**src/rtl/y_bus_receiver.sv**
```systemverilog
// Clocked, back-pressured receiver for the 8-bit y producer interface.
// Buffers y words in a small FIFO and presents the head word on o_b with a valid/ready handshake.
module y_bus_receiver #(
   parameter int W     = 8,
   parameter int DEPTH = 4
) (
   input  logic                       i_clk,
   input  logic                       i_arst,
   input  logic                       en,
   input  logic                       i_y_valid,
   input  logic [W-1:0]               i_y_data,
   output logic                       o_y_ready,
   output logic [W-1:0]               o_b,
   output logic                       o_b_valid,
   input  logic                       i_b_ready,
   output logic [$clog2(DEPTH):0]     o_count,
   output logic                       o_overflow
);

   localparam int AW = $clog2(DEPTH);
   localparam int CW = AW + 1;

   typedef enum logic [1:0] {
      EMPTY   = 2'd0,
      PARTIAL = 2'd1,
      FULL    = 2'd2
   } fill_e;

   logic [W-1:0]  mem [DEPTH];
   logic [AW-1:0] wr_ptr, rd_ptr;
   logic [CW-1:0] count;
   logic          ovf_q;
   logic          run_q;
   fill_e         fill_st;
   logic          push, pop;

   // Fill state is a pure function of the occupancy counter.
   always_comb begin
      fill_st = PARTIAL;
      if (count == '0)
         fill_st = EMPTY;
      else if (count == CW'(DEPTH))
         fill_st = FULL;
   end

   // run_q keeps ready low until the first clock edge after reset release.
   always_ff @(posedge i_clk or negedge i_arst) begin
      if (!i_arst)
         run_q <= 1'b0;
      else
         run_q <= 1'b1;
   end

   assign o_b_valid = (fill_st != EMPTY);
   assign pop       = o_b_valid & i_b_ready;
   assign o_y_ready = run_q & en & ((fill_st != FULL) | pop);
   assign push      = i_y_valid & o_y_ready;

   // Head word comes straight from storage; no path from i_y_* to o_b.
   assign o_b        = o_b_valid ? mem[rd_ptr] : '0;
   assign o_count    = count;
   assign o_overflow = ovf_q;

   always_ff @(posedge i_clk) begin
      if (push)
         mem[wr_ptr] <= i_y_data;
   end

   always_ff @(posedge i_clk or negedge i_arst) begin
      if (!i_arst) begin
         wr_ptr <= '0;
         rd_ptr <= '0;
         count  <= '0;
      end else begin
         if (push)
            wr_ptr <= wr_ptr + AW'(1);
         if (pop)
            rd_ptr <= rd_ptr + AW'(1);
         case ({push, pop})
            2'b10:   count <= count + CW'(1);
            2'b01:   count <= count - CW'(1);
            default: count <= count;
         endcase
      end
   end

   // Sticky: a word offered while full and not draining is lost.
   always_ff @(posedge i_clk or negedge i_arst) begin
      if (!i_arst)
         ovf_q <= 1'b0;
      else if (i_y_valid & en & (fill_st == FULL) & ~pop)
         ovf_q <= 1'b1;
   end

endmodule
```
**config.mk**
```make
export PLATFORM = ihp-sg13g2
export DESIGN_NAME = y_bus_receiver
export DESIGN_NICKNAME = d
export VERILOG_FILES = /design/src/rtl/y_bus_receiver.sv
export SDC_FILE = /design/constraint.sdc
export NUM_CORES = 1
export LEC_CHECK = 0
export BUFFER_PORTS_ARGS = -buffer_cell sg13g2_buf_2
export CAP_MARGIN = 10
export CORE_ASPECT_RATIO = 1.2
export CORE_MARGIN = 30
export CORE_UTILIZATION = 51
export CTS_CLUSTER_DIAMETER = 50
export CTS_CLUSTER_SIZE = 8
export DETAILED_ROUTE_END_ITERATION = 16
export PLACE_DENSITY = 0.77
export SYNTH_ARGS = -nofsm -noshare
export SYNTH_HDL_FRONTEND = slang
export SYNTH_SLANG_ARGS = --single-unit
```
**constraint.sdc**
```tcl
create_clock -name i_clk -period 1.1 [get_ports i_clk]
set_input_delay 0.22 -clock i_clk [delete_from_list [all_inputs] [get_ports i_clk]]
set_output_delay 0.22 -clock i_clk [all_outputs]
set_load 0.01 [all_outputs]
```
-- Yosys cells after proc, flatten, opt, wreduce, memory -nomap -nowiden
Memory sizes are Yosys's and may differ from the RTL's.
Index checks and enable logic that the tools add are counted.
- bitwise logic cells: 9
- equal/unequal tests: 5
- multiplexer cells: 6
- add/sub/neg operators: 4
- reduce and logical (&&, ||, !) cells: 3
- operator list (kind ; count):
    two-way mux 8 bit ; 1
    bitwise AND 1 bit ; 7
    case mux 3 bit (2 select lines) ; 1
    adder 2 x 1 -> 2 bit (second input constant) ; 2
    == test 2 bit (second input constant) ; 2
    two-way mux 2 bit ; 2
    nonzero test 2 bit ; 2
    adder 3 x 1 -> 3 bit (second input constant) ; 1
    == test 3 bit (second input constant) ; 1
    logical NOT 3 bit ; 1
    subtractor 3 x 1 -> 3 bit (second input constant) ; 1
    == test 2 x 1 -> 1 bit (second input constant) ; 1
    two-way mux 1 bit ; 2
    inequality test 2 bit (second input constant) ; 1
    NOT 1 bit ; 1
    OR 1 bit ; 1
- memories: 1
- RAM bits: 32
- output and inout port bits: 14
- bits in registers: 9
- memories (name ; depth ; width ; rd ports ; clocked after memory_dff ; write ports ; RTL line ; text):
    mem ; 4 ; 8 ; 1 ; 0 ; 1 ; 29 ; logic [W-1:0] mem [DEPTH];

-- Longest topological paths before layout
Gate-level depths: netlist (run 1).
- depth in word-level cells: 10
- gate-level depth with buffers: 6

-- Worst setup path before layout (run 1)
No wires, ideal clock.
- kind: input -> register
- from: in i_b_ready
- to: mem mem[0][0]
- arrival time: 988 ps
- library setup time: 122 ps
- cell stages on the path: 5
- slack: -10 ps
- cell sequence: buf_8 -> nor2_2 -> and2_2 -> nor4_2 -> mux2_1
- cells in the longest elaborated chain, start to end: 6
- ends and longest elaborated chain (item ; RTL line ; text):
    from (decl) ; 15 ; input logic i_b_ready,
    bitwise AND 1 bit ; 55 ; assign pop = o_b_valid & i_b_ready;
    OR 1 bit ; 56 ; assign o_y_ready = run_q & en & ((fill_st != FULL) | pop);
    bitwise AND 1 bit ; 56 ;
    bitwise AND 1 bit ; 57 ; assign push = i_y_valid & o_y_ready;
    two-way mux 1 bit ; 65 ; if (push)
    two-way mux 1 bit (implied by the code) ; 66 ; mem[wr_ptr] <= i_y_data;
    to (decl) ; 29 ;
Every way passes these cells.

-- Final worst setup path (run 1)
- from: reg rd_ptr[0]
- to: out o_b[7]
- cells in the longest elaborated chain, start to end: 2
- ends and longest elaborated chain (item ; RTL line ; text):
    from (decl) ; 30 ; logic [AW-1:0] wr_ptr, rd_ptr;
    from (signal assigned) ; 78 ; rd_ptr <= rd_ptr + AW'(1);
    memory (4 x 8 bit) ; -- ;
    two-way mux 8 bit ; 60 ; assign o_b = o_b_valid ? mem[rd_ptr] : '0;
    to (decl) ; 13 ; output logic [W-1:0] o_b,
Every way passes these cells.

==> results of run 1 <==
==> power by group through the flow <==
stage | combinational [mW] | clock (mW) | sequential [mW]
final | 1.22 | 0.661 | 3.16
after global routing | 1.31 | 0.731 | 3.21
after CTS | 1.22 | 0.682 | 3.16
after detailed placement | 1.16 | 0 | 3.18
after global placement | 1.13 | 0 | 3.15
after floorplan | 0.925 | 0 | 3.06
==> worst max-delay path by stage <==
stage | cells past startpoint | slack [ns] | to
floorplan | 5 | -0.002 | mem[0][0]$_DFFE_PP_
global placement | 6 | 0.02 | mem[2][1]$_DFFE_PP_
detailed placement | 7 | -0.009 | o_count[1]$_DFFE_PN0P_
CTS | 4 | -0.06 | o_b[6]
global route | 5 | -0.11 | o_b[5]
finish | 4 | -0.04 | o_b[7]
==> per-stage QoR <==
stage | hold slack, ns | utilization | instance area [µm²] | setup TNS [ns] | setup WS, ns
floorplan | 0.291 | - | 3750 | -0.0251 | -0.00157
global placement | 0.271 | 0.621 | 4070 | 0 | 0.0224
detailed placement | 0.277 | 0.621 | 4070 | -0.00885 | -0.00885
CTS | 0.169 | 0.658 | 4310 | -0.402 | -0.0629
global route | 0.163 | 0.670 | 4390 | -0.922 | -0.109
finish | 0.183 | 0.670 | 4390 | -0.239 | -0.0421
==> cell usage in the layout, fill, tap and decap left out, types with 3 or more instances in the layout <==
cell and n:
buf_1 14, nand2_1 5, nor2_1 3, dfrbpq_2 5, mux4_1 8, inv_1 8, and2_1 9, dfrbpq_1 36
mux2_1 33, buf_2 28, buf_4 12, xnor2_1 5, buf_8 6, nand3_1 6, inv_2 3, tiehi 33
==> registers in the layout (all words and copies together) (netlist names) <==
| name | flops |
|---|---|
| run_q | 1 |
| mem | 32 |
| rd_ptr | 2 |
| o_count | 3 |
| wr_ptr | 2 |
| o_overflow | 1 |
==> kinds of logic (layout without fill, tap and decap cells) <==
family / count (synthesis) / count (layout)
AO/OA/AOI/OAI: 7 / 7
XOR/XNOR: 5 / 5
buffers and inverters: 11 / 71
flip-flops: 41 / 41
multiplexers: 41 / 41
other: 1 / 33
AND/OR/NAND/NOR: 34 / 34
==> critical path, delay by kind of cell, from the launching register on <==
family / cells / cell delay [ns]
simple gates: 1 / 0.08
buf+inv: 2 / 0.19
flops: 1 / 0.21
mux: 1 / 0.22
==> layout make-up <==
| type | count | area (µm²) | share of cell area |
|---|---|---|---|
| sequential | 41 | 2020 | 0.460 |
| tie | 33 | 240 | 0.0545 |
| clock inverter | 7 | 38.1 | 0.00868 |
| clock buffer | 9 | 131 | 0.0298 |
| multi-input combinational | 87 | 1400 | 0.318 |
| inverter | 4 | 27.2 | 0.00620 |
| timing repair buffer | 51 | 541 | 0.123 |
==> per-layer routing <==
layer	up-vias	track usage	share of wire
Metal1	687	-	-
Metal2	541	0.114	0.60
Metal3	15	0.0622	0.39
Metal4	0	0	0.0093
Metal5	-	0	0
==> timing repair <==
action	4_1_cts	5_1_grt
gates resized for setup	13	8
endpoints found under the hold margin	0	0
pin swaps	1	5
endpoints found under the setup margin	10	14
setup buffers	3	6
==> reports/metrics.cfg, run 1 <==
[synth]
synth_most_common_cell=dfrbpq_1
synthTopCellsByArea=dfrbpq_1 (57%), mux2_1 (17%), mux4_1 (8.7%)
yosysTopAreaCell=dfrbpq_1
synthFlopType=dfrbpq_1
netlist.area_leader.share=0.574
ys_warn_count=1
ys_seq_area_frac=0.574
synth_comb_area_leader=multiplexers
synthMuxAreaShare=0.258
syn_inst=140
synthTopCellsByCount=dfrbpq_1 (41), mux2_1 (33), and2_1 (9), mux4_1 (8), nand3_1 (6)
syn_area_per_cell_um2=25.0
synth_seq_cells=41
synth_compound_gate_area_share=0.0223
syn-cell-area_mm2=0.00350
yosys.area_share.simple=0.0938
synth_xor_area_frac=0.0207
synth.distinct_cells=25

[power_and_ir_drop]
ir_worst_vdd_uv=6310
p_switching_uw=966
power_density_mw_per_mm2=1150
total_power_mw=5.04
pwr-share-clk=0.131
power.internal_mw=4.07
combPwrFrac=0.242
pwr-share-seq=0.627
p_leak_nw=165
switching_share=0.192

[job]
max_cap_viol_count=0

[die]
n_tap_cell=0
rows=23
die_y_um=151
die_w_um=136
ios=27
core_mm2=0.00655
die-area_mm2=0.0204
start_util=0.534

[setup_path]
arrival_ns=0.92
critPathKind=reg2out
critPathRequiredTime_ns=0.88
max_stage_delay_ns=0.22
cp_max_fo=5
cp-end-kind=output pin
crit_chain=buf_8, mux4_1, and2_1, buf_2
critical_path.slowest_cell=mux4_1
reg2reg_from=o_count[0]$_DFFE_PN0P_
reg2regPathDepth=7
crit_path_start=rd_ptr[0]$_DFFE_PN0P_
ff2ff_setup_slack_ns=0.02
start_kind=flop
r2r-end=mem[1][5]$_DFFE_PP_

[global_route]
grt_max_degree=9
grt_pass1_wl_mm=9.19
first_global_vias=1352
grt_overflow=0
antenna_found_initial=0
gr-usage-all-layers=0.0427

[place]
io_buffers=26
dp.cells=207
finalWeightedCongestion=0.488
dp_hpwl_mm=4.64

[final_layout]
antenna_cells=0
area.growth.synth_to_final_pct=25.5
layout.cells.non_filler=232
fill_cells=308
fin_nets=240
drive_gt1_frac=0.263

[clocking]
ctsHoldBuffers=0
clock_tree.root_cell=buf_4
cts_tree=built
cts_buffers=9
clock_sinks=41
path_clk_slew_ns=0.04
clock_path_buffers=2
clk_latency_ns=0.23
cts_htree_levels=3

[routing]
metal2_length_mm=3.67
vias=1243
routed_wl_mm=6.10
ant_nets=0
wl_metal3_mm=2.37
metal4_length_um=57
drt-initial-drc-count=64
wire_per_inst_um=26.3
drc_errors=0
dr.pass1.iters=4
via_per_inst=5.36

[sta]
clock.fmax_mhz=876
worst_slack_ns=-0.0421
relSlewSlack=0.926
drv_fanout=0
finalHoldViolations=0
worstMarginPinSlew_ns=0.187
setup_violations=8
finClkSkew_ns=0.00388
slew_violations=0
timing.final.crit_period_ns=1.14
period_share=1.04
rsz0062_at_grt=true

[worst_hold_path]
min_path_type=in2async

[outcome]
run_status=finished with violations
failed_checks=setup timing

Power figures use the tool's default switching activity.
==> run 2: changes to the inputs <==
Settings changed: CORE_UTILIZATION 51 to 55, CTS_BUF_LIST from default to sg13g2_buf_16, PLACE_DENSITY 0.77 to 0.85.
Clock period 1.1 ns to 1.3 ns, I/O delays scaled along.
==> reports/metrics.cfg, run 2 (synthesis results as in run 1) <==
[power_and_ir_drop]
power_density_mw_per_mm2=1130  ; -1.1%
pwr-share-seq=0.526  ; -0.101
total_power_mw=5.07  ; +0.68%
switching_share=0.186  ; -0.00602
p_leak_nw=153  ; -7.3%
power.internal_mw=4.13  ; +1.4%
ir_worst_vdd_uv=4500  ; -29%
combPwrFrac=0.192  ; -0.050
p_switching_uw=942  ; -2.5%
pwr-share-clk=0.282  ; +0.151

[setup_path]
critPathKind=reg2out
critPathRequiredTime_ns=1.04  ; +0.16 ns
reg2regPathDepth=5  ; -2
start_kind=flop
arrival_ns=0.95  ; +0.03 ns
cp_max_fo=4  ; -1
cp-end-kind=output pin

[sta]
timing.final.crit_period_ns=1.21
clock.fmax_mhz=825
period_share=0.933
relSlewSlack=0.921  ; -0.00503
setup_violations=0  ; -8
drv_fanout=0  ; unchanged
finalHoldViolations=0  ; unchanged
finClkSkew_ns=0.00477  ; +0.000890 ns
rsz0062_at_grt=false
slew_violations=0  ; unchanged
worstMarginPinSlew_ns=0.199  ; +0.0126 ns
finalSetupTns_ns=0  ; +0.239 ns

[routing]
via_per_inst=5.64  ; +5.3%
vias=1247  ; +0.32%
drc_errors=0  ; unchanged
ant_nets=0  ; unchanged
drt-initial-drc-count=68  ; +6.3%
dr.pass1.iters=4  ; unchanged
wire_per_inst_um=26.9  ; +2.3%
routed_wl_mm=5.95  ; -2.5%

[die]
n_tap_cell=0  ; unchanged
ios=27  ; unchanged
rows=23  ; unchanged
die_y_um=147  ; -2.2%
start_util=0.555  ; +0.0212
die_w_um=133  ; -2.1%
die-area_mm2=0.0196  ; -4.3%
core_mm2=0.00630  ; -3.8%

[global_route]
grt_max_degree=9  ; unchanged
grt_overflow=0  ; unchanged
first_global_vias=1343  ; -0.67%
antenna_found_initial=0  ; unchanged
grt_pass1_wl_mm=9.01  ; -2.0%
gr-usage-all-layers=0.0433  ; +0.000637

[place]
dp_hpwl_mm=4.52  ; -2.6%
io_buffers=26  ; unchanged
finalWeightedCongestion=0.517  ; +6.1%

[clocking]
cts_tree=built
clock_sinks=41  ; unchanged
clock_tree.root_cell=buf_16
cts_htree_levels=3  ; unchanged
clock_path_buffers=2  ; unchanged
path_clk_slew_ns=0.02  ; -0.02 ns
clk_latency_ns=0.16  ; -0.07 ns
cts_buffers=9  ; unchanged

[worst_hold_path]
min_path_type=reg2reg
min_path_cells=1

[final_layout]
regMostFlops=mem
drive_gt1_frac=0.213  ; -0.0503
largest_reg_flops=32  ; unchanged
fin_util=0.709  ; +0.0393
fin_nets=229  ; -4.6%
area.growth.synth_to_final_pct=27.7
fill_cells=259  ; -16%
layout_common_cells=dfrbpq_1 (41), mux2_1 (33), tiehi (33), buf_2 (31), inv_1 (10)
antenna_cells=0  ; unchanged
layout_commonest_cell=dfrbpq_1

[outcome]
run_status=finished, final reports clean

[job]
max_cap_viol_count=0  ; unchanged

[run 2: cell count changes in the layout (fill, tap and decap cells not counted), moves of 2 or more]
cell,delta
buf_4,-11
buf_16,+9
buf_1,-7
buf_8,-5
dfrbpq_1,+5
dfrbpq_2,-5
buf_2,+3
inv_1,+2
inv_2,-2
[run 2: final timing paths]
kind	startpoint	slack, ns	to
setup / recovery	rd_ptr[0]$_DFFE_PN0P_	0.09	o_b[5]
hold / removal	rd_ptr[1]$_DFFE_PN0P_	0.28	rd_ptr[1]$_DFFE_PN0P_
setup reg to reg	o_count[2]$_DFFE_PN0P_	0.17	mem[2][6]$_DFFE_PP_
hold reg to reg	rd_ptr[1]$_DFFE_PN0P_	0.28	rd_ptr[1]$_DFFE_PN0P_
max in group asynchronous	i_arst	0.76	rd_ptr[0]$_DFFE_PN0P_
min in group asynchronous	i_arst	0.31	o_overflow$_DFFE_PN0P_
[run 2: cell type report]
cell class              count  area [µm²]  share of cell area
clock inverters             7        38.1             0.00852
inverters                   4        23.6             0.00528
flip-flops and latches     41        2010               0.449
multi-input cells          87        1380               0.309
clock buffers               9         408              0.0913
tie cells                  33         240              0.0536
repair buffers             40         370              0.0828
[run 2: repair_timing]
item                       in CTS  in global routing
hold buffers                    0                  0
gates cloned                    0                  0
setup buffers                   1                  0
resized for setup               1                  2
setup endpoints to repair       6                  6
pin swaps                       1                  1
[run 2: power by group through the flow]
stage,registers [mW],logic (mW),clock network (mW)
6_report,2.67,0.973,1.43
5_1_grt,2.71,1.04,1.49
4_1_cts,2.68,0.981,1.44
3_5_place_dp,2.68,0.967,0
3_3_place_gp,2.66,0.935,0
2_1_floorplan,2.59,0.780,0
[run 2: routing by layer]
layer   track usage  wire length, µm
Metal4            0               73
Metal2        0.117             3440
Metal3       0.0627             2440
Metal5            0                0
[run 2: critical path, stage by stage (launching register included)]
cell	delay (ns)
dfrbpq_1	0.23
buf_1	0.15
mux4_1	0.25
and2_1	0.08
buf_2	0.08
[run 2: per-stage QoR]
| stage | instance area, µm² | hold slack (ns) | cells | setup WS (ns) |
|---|---|---|---|---|
| after global placement | 4010 | 0.270 | 204 | 0.135 |
| after floorplan | 3730 | 0.291 | 172 | 0.150 |
| after global routing | 4470 | 0.299 | 221 | 0.0278 |
| final | 4470 | 0.282 | 221 | 0.0874 |
| after detailed placement | 4010 | 0.272 | 204 | 0.122 |
| after CTS | 4460 | 0.288 | 221 | 0.00721 |
==> run 3: changes to the inputs <==
Settings changed: CELL_PAD_IN_SITES_DETAIL_PLACEMENT from default to 2, CELL_PAD_IN_SITES_GLOBAL_PLACEMENT from default to 2, CORE_UTILIZATION 55 to 42, GPL_ROUTABILITY_DRIVEN from default to 0, PLACE_DENSITY 0.85 to 0.87.
==> reports/metrics.cfg, run 3 (synthesis results as in run 1) <==
[final_layout]
largest_reg_flops=32  ; unchanged
layout_commonest_cell=dfrbpq_1
layout_common_cells=dfrbpq_1 (41), mux2_1 (33), buf_2 (33), tiehi (33), inv_1 (10)
fin_nets=230  ; +0.44%
regMostFlops=mem
fill_cells=465  ; +80%
fin_util=0.546  ; -0.163
antenna_cells=0  ; unchanged
design_area_mm2=0.00446  ; -0.28%
area.growth.synth_to_final_pct=27.4
layout.cells.non_filler=222  ; +0.45%
multi_input_area_mm2=0.00138  ; unchanged
drive_gt1_frac=0.212  ; -0.000958
regArea_mm2=0.00201  ; unchanged

[clocking]
cts_buffers=9  ; unchanged
cts_setup_buffers=0  ; -1
clock_path_buffers=2  ; unchanged
clock_tree.root_cell=buf_16
cts_htree_levels=3  ; unchanged
cts_tree=built
clock_sinks=41  ; unchanged
clk_latency_ns=0.16  ; about the same
path_clk_slew_ns=0.02  ; about the same

[place]
pre_cts_slack_ns=0.0808  ; -0.0417 ns
dp_hpwl_mm=5.13  ; +14%
dp.cells=206  ; +0.98%
io_buffers=26  ; unchanged
postPlaceCellArea_mm2=0.00401  ; about the same

[routing]
routed_wl_mm=6.85  ; +15%
wire_per_inst_um=30.9  ; +15%
via_per_inst=5.68  ; +0.75%
drt-initial-drc-count=37  ; -46%
drc_errors=0  ; unchanged
ant_nets=0  ; unchanged
dr.pass1.iters=4  ; unchanged
vias=1262  ; +1.2%

[sta]
clock.fmax_mhz=825  ; about the same
finClkSkew_ns=0.00186  ; -0.00292 ns
rsz0062_at_grt=false
worst_slack_ns=0.0883  ; +0.000882 ns
relSlewSlack=0.904  ; -0.0166
finalHoldViolations=0  ; unchanged
finalSetupTns_ns=0  ; unchanged
timing.final.crit_period_ns=1.21  ; -0.000882 ns
worstMarginPinSlew_ns=0.241  ; +0.0415 ns
period_share=0.932  ; about the same
drv_fanout=0  ; unchanged
setup_violations=0  ; unchanged
slew_violations=0  ; unchanged

[die]
die_w_um=143  ; +7.9%
die_y_um=160  ; +8.6%
core_mm2=0.00816  ; +30%
ios=27  ; unchanged
start_util=0.429  ; -0.127
n_tap_cell=0  ; unchanged
die-area_mm2=0.0229  ; +17%
rows=26  ; +13%

[outcome]
run_status=finished, final reports clean

[job]
max_cap_viol_count=0  ; unchanged

[setup_path]
path_common_cell=buf_2
arrival_ns=0.95  ; about the same
critical_path.slowest_cell=mux4_1
critPathTopFamily=multiplexers
start_kind=flop
worst-path-buf-inv=2  ; unchanged
cp_max_fo=6  ; +2
cp-end-kind=output pin
crit_chain=buf_2, mux4_1, and2_1, buf_2
critPathRequiredTime_ns=1.04  ; about the same
critPathKind=reg2out
max_stage_delay_ns=0.27  ; +0.02 ns

[power_and_ir_drop]
power_density_mw_per_mm2=1140  ; +0.54%
ir_worst_vdd_uv=12700  ; +180%
p_leak_nw=260  ; +70%

[worst_hold_path]
min_path_type=in2async

[global_route]
first_global_vias=1467  ; +9.2%
grt_pass1_wl_mm=10.5  ; +17%
grt_overflow=0  ; unchanged
grt_max_degree=9  ; unchanged
gr-usage-all-layers=0.0431  ; -0.000210
antenna_found_initial=0  ; unchanged

-- run 3: worst paths after layout --
kind / startpoint / to / slack, ns / cells past startpoint
min reg2reg: o_overflow$_DFFE_PN0P_ / o_overflow$_DFFE_PN0P_ / 0.29 / 1
max reg2reg: o_count[2]$_DFFE_PN0P_ / mem[2][7]$_DFFE_PP_ / 0.15 / 5
max: rd_ptr[0]$_DFFE_PN0P_ / o_b[2] / 0.09 / 4
min: i_arst / o_overflow$_DFFE_PN0P_ / 0.27 / 1
max in group asynchronous: i_arst / o_count[0]$_DFFE_PN0P_ / 0.73 / 2
min in group i_clk: o_overflow$_DFFE_PN0P_ / o_overflow$_DFFE_PN0P_ / 0.29 / 1
-- run 3: through the flow --
stage / hold slack (ns) / power (mW)
after floorplan: 0.291 / 3.37
after global placement: 0.272 / 3.59
after detailed placement: 0.296 / 3.66
after CTS: 0.252 / 5.14
after global routing: 0.250 / 5.28
final: 0.266 / 5.09
-- run 3: report_power, final --
part / internal [mW] / switching [mW]
sequential: 2.45 / 0.233
combinational: 0.640 / 0.326
clock: 1.02 / 0.412
total: 4.11 / 0.971
-- run 3: worst reg2reg max path, delay by kind of cell (launching register included) --
| family | cells | stage delay [ns] |
|---|---|---|
| simple gates | 2 | 0.30 |
| flops | 1 | 0.21 |
| buf+inv | 1 | 0.15 |
| compound gates | 1 | 0.18 |
| mux | 1 | 0.19 |
-- run 3: metal layers --
metal,track usage,vias to the layer above,routed length [µm]
Metal5,0,-,0
Metal4,0,0,12
Metal3,0.0612,2,2740
Metal2,0.117,588,4100
Metal1,-,672,-
-- run 3: cell type report --
| cell class | count | share of cell area |
|---|---|---|
| inverters | 4 | 0.00529 |
| tie cells | 33 | 0.0537 |
| clock buffers | 9 | 0.0916 |
| clock inverters | 7 | 0.00855 |
| multi-input cells | 87 | 0.310 |
| repair buffers | 41 | 0.0802 |
| flip-flops and latches | 41 | 0.451 |
-- run 3: what timing repair did --
action	4_1_cts	5_1_grt
gates resized for setup	0	1
setup endpoints to repair	0	8
hold buffers	0	0
